**src/rtl/dmem_bus_ctrl_pkg.sv**
```systemverilog
// dmem_bus_pkg: shared types and constants for the data-memory bus master.
//   state_t    - access sequencer states (IDLE, BUSY, DONE)
//   TMO_CTR_W  - width of the per-access timeout counter
package dmem_bus_pkg;

  localparam int unsigned TMO_CTR_W = 16;

  typedef enum logic [1:0] {
    IDLE = 2'd0,
    BUSY = 2'd1,
    DONE = 2'd2
  } state_t;

endpackage

```
**src/rtl/dmem_bus_ctrl_if.sv**
```systemverilog
// dmem_bus_ctrl_if: single-beat valid/ready data bus.
//   bus_valid/bus_we/bus_addr/bus_wdata/bus_wstrb : master -> slave request
//   bus_ready/bus_rdata/bus_err                    : slave -> master response
//   modport master : used by dmem_bus_ctrl
//   modport slave  : used by a memory/peripheral model
interface dmem_bus_ctrl_if;

  logic        bus_valid;
  logic        bus_we;
  logic [31:0] bus_addr;
  logic [31:0] bus_wdata;
  logic [3:0]  bus_wstrb;
  logic        bus_ready;
  logic [31:0] bus_rdata;
  logic        bus_err;

  modport master (
    output bus_valid, bus_we, bus_addr, bus_wdata, bus_wstrb,
    input  bus_ready, bus_rdata, bus_err
  );

  modport slave (
    input  bus_valid, bus_we, bus_addr, bus_wdata, bus_wstrb,
    output bus_ready, bus_rdata, bus_err
  );

endinterface

```
**src/rtl/dmem_bus_ctrl_timeout.sv**
```systemverilog
// bus_timeout_ctr: per-access wait counter for dmem_bus_ctrl.
//   clk, reset : clock, synchronous active-high reset
//   i_clear    : zero the counter (held while no access is in flight)
//   i_en       : count one cycle without a handshake
//   o_expire   : counter has reached TIMEOUT_CYCLES-1
// TIMEOUT_CYCLES = 0 removes the counter and never expires.
module bus_timeout_ctr
  import dmem_bus_pkg::*;
#(
  parameter int unsigned TIMEOUT_CYCLES = 255
) (
  input  logic clk,
  input  logic reset,
  input  logic i_clear,
  input  logic i_en,
  output logic o_expire
);

  generate
    if (TIMEOUT_CYCLES == 0) begin : g_off
      assign o_expire = 1'b0;
    end else begin : g_on
      localparam logic [TMO_CTR_W-1:0] LIMIT = TMO_CTR_W'(TIMEOUT_CYCLES - 32'd1);

      logic [TMO_CTR_W-1:0] r_count;

      always_ff @(posedge clk) begin
        if (reset || i_clear) begin
          r_count <= '0;
        end else if (i_en) begin
          r_count <= r_count + 1'b1;
        end
      end

      // The sequencer leaves BUSY on expiry, so the count never passes LIMIT.
      assign o_expire = (r_count == LIMIT);
    end
  endgenerate

endmodule

```
**src/rtl/dmem_bus_ctrl.sv**
```systemverilog
// dmem_bus_ctrl: sequential bus master between the load/store alignment
// stage and the data memory/peripheral bus. One valid/ready transaction per
// request; the core is stalled until it completes.
//   clk, reset              : clock, synchronous active-high reset
//   req_read, req_write     : load/store request, held while stall=1
//   req_addr/wdata/wmask    : word address, lane-shifted data, byte mask
//   stall                   : hold the core pipeline (combinational)
//   done                    : one-cycle completion pulse
//   fault                   : with done, bus error or timeout
//   load_data               : registered read word
//   bus                     : master side of dmem_bus_ctrl_if
module dmem_bus_ctrl
  import dmem_bus_pkg::*;
#(
  parameter int unsigned TIMEOUT_CYCLES = 255
) (
  input  logic                   clk,
  input  logic                   reset,
  input  logic                   req_read,
  input  logic                   req_write,
  input  logic [31:0]            req_addr,
  input  logic [31:0]            req_wdata,
  input  logic [3:0]             req_wmask,
  output logic                   stall,
  output logic                   done,
  output logic                   fault,
  output logic [31:0]            load_data,
  dmem_bus_ctrl_if.master        bus
);

  state_t      r_state;
  logic        r_bus_valid;
  logic        r_bus_we;
  logic [31:0] r_bus_addr;
  logic [31:0] r_bus_wdata;
  logic [3:0]  r_bus_wstrb;
  logic [31:0] r_load_data;
  logic        r_done;
  logic        r_fault;

  logic        w_req;
  logic        w_busy;
  logic        w_handshake;
  logic        w_expire;

  assign w_req       = req_read | req_write;
  assign w_busy      = (r_state == BUSY);
  assign w_handshake = w_busy & r_bus_valid & bus.bus_ready;

  bus_timeout_ctr #(
    .TIMEOUT_CYCLES(TIMEOUT_CYCLES)
  ) u_timeout (
    .clk      (clk),
    .reset    (reset),
    .i_clear  (!w_busy),
    .i_en     (w_busy & !w_handshake),
    .o_expire (w_expire)
  );

  always_ff @(posedge clk) begin
    if (reset) begin
      r_state     <= IDLE;
      r_bus_valid <= 1'b0;
      r_bus_we    <= 1'b0;
      r_bus_addr  <= '0;
      r_bus_wdata <= '0;
      r_bus_wstrb <= '0;
      r_load_data <= '0;
      r_done      <= 1'b0;
      r_fault     <= 1'b0;
    end else begin
      r_done  <= 1'b0;
      r_fault <= 1'b0;
      case (r_state)
        IDLE: begin
          if (w_req) begin
            // A store wins when both requests are raised together.
            r_bus_valid <= 1'b1;
            r_bus_we    <= req_write;
            r_bus_addr  <= req_addr;
            r_bus_wdata <= req_wdata;
            r_bus_wstrb <= req_write ? req_wmask : 4'b0000;
            r_state     <= BUSY;
          end
        end
        BUSY: begin
          // Handshake is checked first so a same-cycle expiry is not a fault.
          if (w_handshake) begin
            r_bus_valid <= 1'b0;
            r_done      <= 1'b1;
            r_fault     <= bus.bus_err;
            if (!r_bus_we) begin
              r_load_data <= bus.bus_err ? '0 : bus.bus_rdata;
            end
            r_state <= DONE;
          end else if (w_expire) begin
            r_bus_valid <= 1'b0;
            r_done      <= 1'b1;
            r_fault     <= 1'b1;
            if (!r_bus_we) begin
              r_load_data <= '0;
            end
            r_state <= DONE;
          end
        end
        DONE: begin
          r_state <= IDLE;
        end
        default: begin
          r_bus_valid <= 1'b0;
          r_state     <= IDLE;
        end
      endcase
    end
  end

  assign stall         = ((r_state == IDLE) & w_req) | w_busy;
  assign done          = r_done;
  assign fault         = r_fault;
  assign load_data     = r_load_data;

  assign bus.bus_valid = r_bus_valid;
  assign bus.bus_we    = r_bus_we;
  assign bus.bus_addr  = r_bus_addr;
  assign bus.bus_wdata = r_bus_wdata;
  assign bus.bus_wstrb = r_bus_wstrb;

endmodule

```
**src/flat_wrapper.sv**
```systemverilog
// flat-port wrapper written by rule: the top's interface ports become plain ports
module dmem_bus_ctrl_flat import dmem_bus_pkg::*;
#(
  parameter int unsigned TIMEOUT_CYCLES = 255
)
  (clk, reset, req_read, req_write, req_addr, req_wdata, req_wmask, stall, done, fault, load_data, bus_bus_valid, bus_bus_we, bus_bus_addr, bus_bus_wdata, bus_bus_wstrb, bus_bus_ready, bus_bus_rdata, bus_bus_err);
  dmem_bus_ctrl_if bus_i ();
  input  logic clk;
  input  logic reset;
  input  logic req_read;
  input  logic req_write;
  input  logic [31:0] req_addr;
  input  logic [31:0] req_wdata;
  input  logic [3:0] req_wmask;
  output logic stall;
  output logic done;
  output logic fault;
  output logic [31:0] load_data;
  output wire logic [$bits(bus_i.bus_valid)-1:0] bus_bus_valid;
  output wire logic [$bits(bus_i.bus_we)-1:0] bus_bus_we;
  output wire logic [$bits(bus_i.bus_addr)-1:0] bus_bus_addr;
  output wire logic [$bits(bus_i.bus_wdata)-1:0] bus_bus_wdata;
  output wire logic [$bits(bus_i.bus_wstrb)-1:0] bus_bus_wstrb;
  input wire logic [$bits(bus_i.bus_ready)-1:0] bus_bus_ready;
  input wire logic [$bits(bus_i.bus_rdata)-1:0] bus_bus_rdata;
  input wire logic [$bits(bus_i.bus_err)-1:0] bus_bus_err;
  assign bus_bus_valid = bus_i.bus_valid;
  assign bus_bus_we = bus_i.bus_we;
  assign bus_bus_addr = bus_i.bus_addr;
  assign bus_bus_wdata = bus_i.bus_wdata;
  assign bus_bus_wstrb = bus_i.bus_wstrb;
  assign bus_i.bus_ready = bus_bus_ready;
  assign bus_i.bus_rdata = bus_bus_rdata;
  assign bus_i.bus_err = bus_bus_err;
  dmem_bus_ctrl #(.TIMEOUT_CYCLES(TIMEOUT_CYCLES)) u_core (.clk(clk), .reset(reset), .req_read(req_read), .req_write(req_write), .req_addr(req_addr), .req_wdata(req_wdata), .req_wmask(req_wmask), .stall(stall), .done(done), .fault(fault), .load_data(load_data), .bus(bus_i));
endmodule
```
**config.mk**
```make
export PLATFORM = ihp-sg13g2
export DESIGN_NAME = dmem_bus_ctrl_flat
export DESIGN_NICKNAME = d
export VERILOG_FILES = /design/src/rtl/dmem_bus_ctrl_pkg.sv /design/src/rtl/dmem_bus_ctrl_if.sv /design/src/rtl/dmem_bus_ctrl_timeout.sv /design/src/rtl/dmem_bus_ctrl.sv /design/src/flat_wrapper.sv
export SDC_FILE = /design/constraint.sdc
export NUM_CORES = 1
export LEC_CHECK = 0
export BUFFER_PORTS_ARGS = -buffer_cell sg13g2_buf_2
export CAP_MARGIN = 25
export CORE_ASPECT_RATIO = 0.8
export CORE_MARGIN = 24
export CORE_UTILIZATION = 52
export CTS_BUF_LIST = sg13g2_buf_8
export DETAILED_ROUTE_END_ITERATION = 7
export PLACE_DENSITY = 0.86
export SYNTH_ARGS = -nofsm -noshare
export SYNTH_HDL_FRONTEND = slang
export SYNTH_SLANG_ARGS = --single-unit
```
**constraint.sdc**
```tcl
create_clock -name clk -period 1.6 [get_ports clk]
set_clock_uncertainty 0.05 [all_clocks]
set_input_delay 0.16 -clock clk [delete_from_list [all_inputs] [get_ports clk]]
set_output_delay 0.16 -clock clk [all_outputs]
set_load 0.05 [all_outputs]
```
==> impl_metrics.json, run 1 <==
{
  "die_w_um": 205,
  "finalCritPeriodShare": 0.900,
  "maxCapViolCount": 0,
  "holdPathStages": 3,
  "ff2ff_setup_slack_ps": 160,
  "io_buffers": 210,
  "grt_pass1_vias": 6018,
  "synth.area.top_cells": "dfrbpq_1, nand2_1, a21oi_1",
  "antenna_found_initial": 0,
  "violations": "fanout limit",
  "hold_buffers": 64,
  "path_cells": "nor2_1, nor2b_1, buf_2, buf_1, nand2_1, a21oi_1",
  "grt_usage": 0.109,
  "utilization": 0.812,
  "cp_slowest_stage_delay_ps": 340,
  "drc_errors": 0,
  "syn_area_per_cell_um2": 17.0,
  "tap_cells": 0,
  "reg2reg_depth": 6,
  "drive_gt1_frac": 0.255,
  "p_per_area_nw_per_um2": 571,
  "cts_resized": 0,
  "crit_path_start_kind": "flip-flop",
  "cts_made_buffers": 49,
  "synth_xor_area_frac": 0.0113,
  "worst_pin_slew_ps": 325,
  "ant_nets": 0,
  "drv_fanout": 1,
  "wirelength_um": 29600,
  "synth_top_area_frac": 0.580,
  "min_from": "req_addr[3]",
  "cts.root.buffer_cell": "buf_8",
  "netlist_area_um2": 10300,
  "synth_area_leader_cell": "dfrbpq_1",
  "cp.required_ps": 1710,
  "min_period_ps": 1440,
  "hp-class": "primary input to flip-flop",
  "hold_path_end": "u_core.bus.bus_addr[3]",
  "power.total_uw": 8800,
  "r2r-start": "u_core.r_state[0]",
  "rows": 32,
  "pin_count": 211,
  "grt_max_degree": 17,
  "cts_setup_buffers": 0,
  "seq_area_frac_synth": 0.580,
  "crit_fanout": 7,
  "highest_layer": "Metal4",
  "drtIter0Drc": 496,
  "routed_via_density": 5.61,
  "h-tree-depth": 5,
  "wl_metal4_um": 1850,
  "wl_metal2_um": 15700,
  "synth-simple-area-share": 0.184,
  "die_area_um2": 35700,
  "ys_seq_elements": 122,
  "slew_violations": 0,
  "vdd_drop_max_mv": 12.4,
  "setup_violations": 0,
  "place_congestion": 0.589,
  "slew_headroom": 0.870,
  "start_util": 0.543,
  "clock.fmax_mhz": 694,
  "fill_cells": 700,
  "hpwl_um": 20600,
  "finalHoldViolCount": 0,
  "finalSetupTns_ps": 0,
  "rsz0062_at_grt": "false",
  "grt_pass1_wl_um": 44100,
  "antennaDiodeCount": 0,
  "wire_per_inst_um": 27.6,
  "syn2layout_area_growth_pct": 49.5,
  "cts_tree": "built",
  "crit_family": "simple AND/OR/NAND/NOR gates",
  "muxShareOfSynthArea": 0.00880,
  "slowest_stage": "nor2b_1",
  "synth_comb_area_leader": "simple AND/OR/NAND/NOR gates",
  "vias": 6026,
  "fin_nets": 1177,
  "path_class": "flip-flop to flip-flop",
  "leakage_uw": 0.357,
  "yosysUniqueCellTypes": 29,
  "worstSetupEndpointType": "flip-flop",
  "ys_warn_count": 1,
  "wl_metal3_um": 12100,
  "status": "complete, but fails checks",
  "clkLatencyLatePin_ps": 290,
  "core_region_area_um2": 19000,
  "die_h_um": 174,
  "synth_compound_area_frac": 0.163,
  "clockBufferDepth": 3,
  "overflow": 0,
  "clk_pin_slew_ps": 20,
  "cp.arrival_ps": 1550,
  "clock-sinks": 122,
  "synthCells": 608,
  "cp_num_buf_inv": 2,
  "first_pass_iters": 5,
  "r2r_end": "u_core.bus.bus_wdata[14]"
}
[registers in the layout, indices dropped and copies added (netlist names)]
register / cells
u_core.bus.bus_addr: 32
u_core.bus.bus_wdata: 32
u_core.load_data: 32
u_core.u_timeout.g_on.r_count: 16
u_core.bus.bus_wstrb: 4
u_core.r_state: 2
u_core.bus.bus_valid: 1
u_core.bus.bus_we: 1
u_core.done: 1
u_core.fault: 1
[metal layers]
metal   GRT usage  up-vias
Metal4     0.0115        0
Metal5          0        -
Metal1          -     2991
Metal2      0.284     2824
Metal3      0.156      211
[worst max-delay path by stage]
stage | start | endpoint | slack [ps] | cells past startpoint
after global routing | u_core.r_state[0] | u_core.bus.bus_wdata[20] | 40 | 6
after detailed placement | u_core.r_state[0] | u_core.bus.bus_wdata[14] | 170 | 6
after global placement | u_core.r_state[0] | u_core.bus.bus_wdata[19] | 260 | 6
after floorplan | u_core.bus.bus_valid | u_core.u_timeout.g_on.r_count[15] | 340 | 6
after CTS | u_core.r_state[0] | u_core.bus.bus_wdata[14] | 170 | 6
final | u_core.r_state[0] | u_core.bus.bus_wdata[14] | 160 | 6
[metrics by stage]
stage / setup WS [ps] / hold WS (ps) / instances / area [um2]
after CTS: 174 / 2.98 / 1074 / 15400
final: 160 / 19.3 / 1075 / 15400
after global routing: 39.8 / 3.58 / 1075 / 15400
after floorplan: 344 / 216 / 729 / 11200
after detailed placement: 170 / 239 / 955 / 13200
after global placement: 263 / 235 / 953 / 13200
[power by group]
part	internal [uW]	switching, uW
clock network	2250	1080
registers	4350	66.1
logic	375	678
total	6970	1830
[placed cells by master (no fill, tap or decap), drive strengths merged]
cell         netlist  routed
buf               55     330
nand2            134     134
dfrbpq           122     122
tiehi              1     122
a21oi            104     104
dlygate4sd3        0      65
and2              40      40
o21ai             36      36
a22oi             35      35
nor2              24      24
inv                7      13
xnor2              8       8
nor4               8       8
mux2               5       5
nand2b             5       5
or3                4       4
or2                3       3
or4                3       3
nand3              3       3
nand4              3       3
nor3               3       3
a221oi             2       2
nor2b              2       2
nand3b             1       1
[cell families after synthesis]
| family | Yosys count |
|---|---|
| XOR/XNOR | 8 |
| multiplexers | 5 |
| AO/OA/AOI/OAI | 177 |
| AND/OR/NAND/NOR | 233 |
| other | 1 |
| flip-flops | 122 |
| buffers and inverters | 62 |
[synthesized netlist by cell type]
cell,instances
nand3b_1,1
nor2b_2,1
nand2b_1,4
and2_1,40
a22oi_1,35
nor2_1,24
mux2_1,5
nand4_1,3
nand3_1,3
nor4_2,1
buf_1,39
or2_1,3
nor3_1,3
nand2b_2,1
dfrbpq_1,122
inv_1,7
xnor2_1,8
buf_2,8
nor4_1,7
a221oi_1,2
tiehi,1
nor2b_1,1
buf_8,3
or4_1,3
o21ai_1,36
buf_4,5
nand2_1,134
or3_1,4
a21oi_1,104
[tightest hold or removal path, cell delays in order]
cell and delay (ps):
buf_2 60, nand2_1 40, a21oi_1 60
[final cells by class]
type	instances	area, um2	area share
tie	122	885	0.0574
multi-input combinational	423	3790	0.246
inverter	7	38.1	0.00247
timing repair buffer	346	3540	0.230
clock inverter	6	32.7	0.00212
sequential	122	5980	0.388
clock buffer	49	1160	0.0750
Power figures use the tool's default switching activity.
==> run 2, diff against run 1 <==
clock period = 1.65 ns   (was 1.6 ns; I/O delays follow)
==> run 2 against run 1 <==
Effect of this change:
- the flow still finishes with violations (fanout limit)
- worst setup slack worse by 25 ps
- final cell count is 0.47% lower
- first-iteration DRC count is 15% higher
- largest power group unchanged
==> impl_metrics.json, run 2 (synthesized netlist as in run 1, its figures left out) <==
{
  "pin_count": 211,
  "pwr-share-comb": 0.118,
  "worst_slack_ps": 134,
  "cts_resized": 0,
  "cp.required_ps": 1430,
  "clk_pin_slew_ps": 30,
  "cts_made_buffers": 49,
  "mostFrequentLayoutCells": "buf_2, nand2_1, dfrbpq_1, tiehi, a21oi_1",
  "grt_max_degree": 17,
  "crit_path_start_kind": "flip-flop",
  "worst_pin_slew_ps": 273,
  "cp.arrival_ps": 1300,
  "mostFrequentLayoutCell": "buf_2",
  "rsz0062_at_grt": "false",
  "place_congestion": 0.593,
  "drv_fanout": 1,
  "antennaDiodeCount": 0,
  "sw_frac_of_total": 0.208,
  "first_pass_iters": 5,
  "clock-sinks": 122,
  "finalHoldViolCount": 0,
  "clock.fmax_mhz": 660,
  "hold_path_end": "u_core.bus.bus_addr[30]",
  "cts_tree": "built",
  "cp_slowest_stage_delay_ps": 200,
  "hold_buffers": 58,
  "core_region_area_um2": 19000,
  "die_w_um": 205,
  "overflow": 0,
  "drtIter0Drc": 569,
  "hp-class": "primary input to flip-flop",
  "r2r_end": "u_core.load_data[22]",
  "wire_per_inst_um": 28.0,
  "p_per_area_nw_per_um2": 557,
  "h-tree-depth": 5,
  "slew_violations": 0,
  "rows": 32,
  "path_class": "flip-flop to output port",
  "grt_pass1_wl_um": 44400,
  "io_buffers": 210,
  "fin_nets": 1172,
  "maxCapViolCount": 0,
  "grt_pass1_vias": 6016,
  "slowest_stage": "dfrbpq_1",
  "crit_fanout": 8,
  "worstSetupEndpointType": "output port",
  "finalCritPeriodShare": 0.919,
  "start_util": 0.543,
  "wirelength_um": 30000,
  "routed_via_density": 5.59,
  "grt_usage": 0.110,
  "status": "complete, but fails checks",
  "leakage_uw": 0.358,
  "clockBufferDepth": 3,
  "reg2reg_depth": 6,
  "critical_path.most_common_cell": "buf_1",
  "cts.root.buffer_cell": "buf_8",
  "path_cells": "nor2_1, nand2b_1, buf_1, buf_1, nand2_1, buf_2",
  "finalSetupTns_ps": 0,
  "hpwl_um": 20700,
  "vdd_drop_max_mv": 10.7,
  "vias": 5985,
  "die_area_um2": 35700,
  "ant_nets": 0,
  "slew_headroom": 0.891,
  "switchingPower_uw": 1770,
  "place_ws_ps": 274,
  "die_h_um": 174,
  "r2r-start": "u_core.u_timeout.g_on.r_count[11]",
  "antenna_found_initial": 0,
  "clkLatencyLatePin_ps": 290,
  "internal_power_uw": 6740,
  "dpl_cell_area_um2": 13200,
  "setup_violations": 0,
  "clkPwrFrac": 0.379,
  "holdPathStages": 3,
  "ff2ff_setup_slack_ps": 250,
  "min_from": "req_addr[30]",
  "tap_cells": 0,
  "drive_gt1_frac": 0.248,
  "drc_errors": 0,
  "min_period_ps": 1520,
  "syn2layout_area_growth_pct": 48.4,
  "final_cell_area_um2": 15300,
  "violations": "fanout limit",
  "pwr-share-seq": 0.503,
  "cts_setup_buffers": 0
}
run 2: cell types whose count changed in the layout (fill, tap and decap cells not counted), sizes merged:
cell	delta
dlygate4sd3	-6
buf	+1
run 2: stage by stage:
stage	util	total power, uW	instances	hold WS [ps]
2_1_floorplan	-	4850	729	221
3_3_place_gp	0.693	5170	956	236
3_5_place_dp	0.693	5190	956	240
4_1_cts	0.805	8460	1069	2.55
5_1_grt	0.806	8760	1070	5.33
6_report	0.806	8520	1070	5.97
run 2: final cells by class:
cell class | count | area [um2]
Timing Repair Buffer | 341 | 3430
Tie cell | 122 | 885
Inverter | 7 | 38.1
Fill cell | 728 | 3680
Multi-Input combinational cell | 423 | 3790
Clock buffer | 49 | 1160
Clock inverter | 6 | 32.7
Sequential cell | 122 | 5980
run 2: worst max path at each step:
stage,from,endpoint,slack (ps),cells after the start
after floorplan,u_core.bus.bus_valid,u_core.u_timeout.g_on.r_count[15],390,6
after global placement,u_core.u_timeout.g_on.r_count[11],u_core.load_data[25],350,6
after detailed placement,u_core.u_timeout.g_on.r_count[11],u_core.load_data[22],270,6
after CTS,u_core.r_state[0],stall,120,6
after global routing,u_core.r_state[0],stall,20,6
final,u_core.r_state[0],stall,130,6
run 2: worst max-delay path, delay by kind of cell (launching register included):
family        cells  cell delay [ps]
flops             1              200
simple gates      3              330
buf+inv           3              470
run 2: per-layer routing:
metal   up-vias  wire, um  track usage
Metal1     2967         -            -
Metal2     2797     16400        0.289
Metal3      219     12100        0.158
Metal4        2      1580      0.00744
Metal5        -         9            0
run 2: power groups by stage:
stage          clock network, uW  registers [uW]  logic, uW
2_1_floorplan                  0            4550        295
3_3_place_gp                   0            4300        869
3_5_place_dp                   0            4310        882
4_1_cts                     3210            4280        974
5_1_grt                     3390            4290       1080
6_report                    3230            4280       1010
==> run 3, diff against run 2 <==
ABC_AREA = 1   (was unset)
==> run 3 against run 2 <==
Effect of this change:
- the flow still finishes with violations (fanout limit)
- cell area fell by 6.5%
- sequential power barely moved
- register-to-register slack barely moved
- clock-buffer cell count did not move
- flip-flop and latch count did not move
- synthesized cell count rose by 4.9%
- global-route usage fell by 0.84 points
==> impl_metrics.json, run 3 <==
{
  "cp.arrival_ps": 1540,
  "min_from": "bus_bus_rdata[21]",
  "r2r-start": "u_core.u_timeout.g_on.r_count[5]",
  "hold_buffers": 10,
  "crit_family": "simple AND/OR/NAND/NOR gates",
  "power.total_uw": 8370,
  "ys_seq_elements": 122,
  "grt_usage": 0.102,
  "hp-class": "primary input to flip-flop",
  "io_buffers": 210,
  "grt_pass1_wl_um": 39700,
  "synth_area_leader_cell": "dfrbpq_1",
  "slew_violations": 0,
  "cts_resized": 0,
  "clock-sinks": 122,
  "wire_per_inst_um": 25.2,
  "switchingPower_uw": 1710,
  "ff2ff_setup_slack_ps": 240,
  "cts_made_buffers": 49,
  "internal_power_uw": 6670,
  "status": "complete, but fails checks",
  "cp_num_buf_inv": 3,
  "synth.area.top_cells": "dfrbpq_1, a21oi_1, inv_1",
  "finalCritPeriodShare": 0.854,
  "worst_pin_slew_ps": 260,
  "path_class": "flip-flop to flip-flop",
  "clkPwrFrac": 0.381,
  "fill_cells": 772,
  "worstSetupEndpointType": "flip-flop",
  "synthCells": 638,
  "min_period_ps": 1410,
  "regArea_um2": 5980,
  "slew_headroom": 0.896,
  "setup_violations": 0,
  "clkLatencyLatePin_ps": 300,
  "synth_ff_type": "dfrbpq_1",
  "ys_warn_count": 1,
  "hpwl_um": 20400,
  "r2r_end": "u_core.load_data[13]",
  "rsz0062_at_grt": "false",
  "syn_area_per_cell_um2": 15.8,
  "die_area_um2": 35100,
  "clockBufferDepth": 3,
  "drive_gt1_frac": 0.260,
  "synth_top_area_frac": 0.594,
  "maxCapViolCount": 0,
  "wl_metal3_um": 11400,
  "finalSetupTns_ps": 0,
  "cp.required_ps": 1780,
  "pwr-share-seq": 0.511,
  "syn2layout_area_growth_pct": 42.2,
  "h-tree-depth": 5,
  "ys_top_cells_by_count": "dfrbpq_1, inv_1, a21oi_1",
  "critical_path.most_common_cell": "nand2_2",
  "drc_errors": 0,
  "seq_area_frac_synth": 0.594,
  "multiInputGateArea_um2": 3060,
  "path_cells": "nand2_2, inv_1, nand2_1, nor2_2, nand2_2, nand2_2, nand2_2, buf_1, buf_1, a21oi_1, nor2_1",
  "crit_path_start_kind": "flip-flop",
  "first_pass_iters": 5,
  "pin_count": 211,
  "netlist_area_um2": 10100,
  "start_util": 0.536,
  "hold_ws_ps": 18.6,
  "reg2reg_depth": 11,
  "grt_max_degree": 17,
  "mostFrequentLayoutCell": "buf_2",
  "mostFrequentLayoutCells": "buf_2, dfrbpq_1, tiehi",
  "yosysUniqueCellTypes": 23,
  "die_w_um": 204,
  "cts_setup_buffers": 0,
  "place_congestion": 0.611,
  "core_region_area_um2": 18800,
  "p_per_area_nw_per_um2": 585,
  "drtIter0Drc": 365,
  "die_h_um": 172,
  "sw_frac_of_total": 0.204,
  "cp_slowest_stage_delay_ps": 200,
  "wirelength_um": 26800,
  "vdd_drop_max_mv": 6.08,
  "grt_pass1_vias": 5453,
  "drv_fanout": 1,
  "routed_via_density": 5.05,
  "overflow": 0,
  "vias": 5381,
  "clk_pin_slew_ps": 20,
  "yosysMostFrequentCell": "dfrbpq_1",
  "utilization": 0.763,
  "fin_nets": 1167,
  "wl_metal2_um": 14200,
  "finalHoldViolCount": 0,
  "holdPathStages": 3,
  "tap_cells": 0,
  "ant_nets": 0,
  "cts.root.buffer_cell": "buf_8",
  "clock.fmax_mhz": 709,
  "rows": 32,
  "slowest_stage": "dfrbpq_1",
  "wl_metal4_um": 1190,
  "hold_path_end": "u_core.load_data[21]",
  "antenna_found_initial": 0,
  "violations": "fanout limit",
  "pwr-share-comb": 0.108,
  "antennaDiodeCount": 0,
  "cts_tree": "built",
  "crit_fanout": 8,
  "leakage_uw": 0.389
}
run 3: changes by cell type in the layout (fill, tap and decap cells not counted), moves of 8 or more:
| cell | delta |
|---|---|
| a22oi_1 | -31 |
| and2_1 | -39 |
| dlygate4sd3_1 | -49 |
| inv_1 | +108 |
| nand2_1 | -49 |
| nand3_1 | +10 |
| nor2_1 | +39 |
| o21ai_1 | +31 |
| xnor2_1 | -8 |
run 3: worst reg2reg max path: stages (launching register included):
cell      delay, ps
dfrbpq_1        200
nand2_2          80
inv_1            70
nand2_1          80
nor2_2           70
nand2_2          70
nand2_2          80
nand2_2          80
buf_1           150
buf_1           170
a21oi_1         130
nor2_1           60
run 3: per-stage QoR:
step	setup slack (ps)	area (um2)	instances
6_report	240	14300	1065
5_1_grt	116	14300	1065
4_1_cts	204	14300	1065
3_5_place_dp	272	13000	1000
3_3_place_gp	367	13000	1000
2_1_floorplan	459	10900	759
run 3: worst max-delay path by stage:
stage | cells past startpoint | slack [ps] | to | start
2_1_floorplan | 8 | 460 | u_core.load_data[10] | u_core.bus.bus_valid
5_1_grt | 12 | 120 | u_core.load_data[31] | u_core.u_timeout.g_on.r_count[3]
3_5_place_dp | 12 | 270 | u_core.load_data[31] | u_core.u_timeout.g_on.r_count[4]
6_report | 11 | 240 | u_core.load_data[13] | u_core.u_timeout.g_on.r_count[5]
4_1_cts | 5 | 200 | stall | u_core.r_state[1]
3_3_place_gp | 8 | 370 | u_core.load_data[31] | u_core.r_state[0]
run 3: layout make-up:
cell class	instances	share of cell area
Clock buffer	49	0.0808
Clock inverter	6	0.00228
Inverter	117	0.0450
Multi-Input combinational cell	363	0.214
Sequential cell	122	0.418
Tie cell	122	0.0619
Timing Repair Buffer	286	0.178
run 3: cell families after synthesis:
logic type	share of synthesized area
AO/OA/AOI/OAI	0.156
buffers and inverters	0.101
flip-flops	0.594
other	0.000722
AND/OR/NAND/NOR	0.149
run 3: metal layers:
layer | share of wire | track usage
Metal2 | 0.53 | 0.268
Metal5 | 0 | 0
Metal3 | 0.43 | 0.152
Metal4 | 0.044 | 0.00104
run 3: power by group through the flow:
stage / logic (uW) / registers (uW) / clock network [uW]
floorplan: 251 / 4580 / 0
global placement: 848 / 4300 / 0
detailed placement: 865 / 4310 / 0
CTS: 896 / 4280 / 3200
global route: 972 / 4290 / 3360
finish: 905 / 4280 / 3190
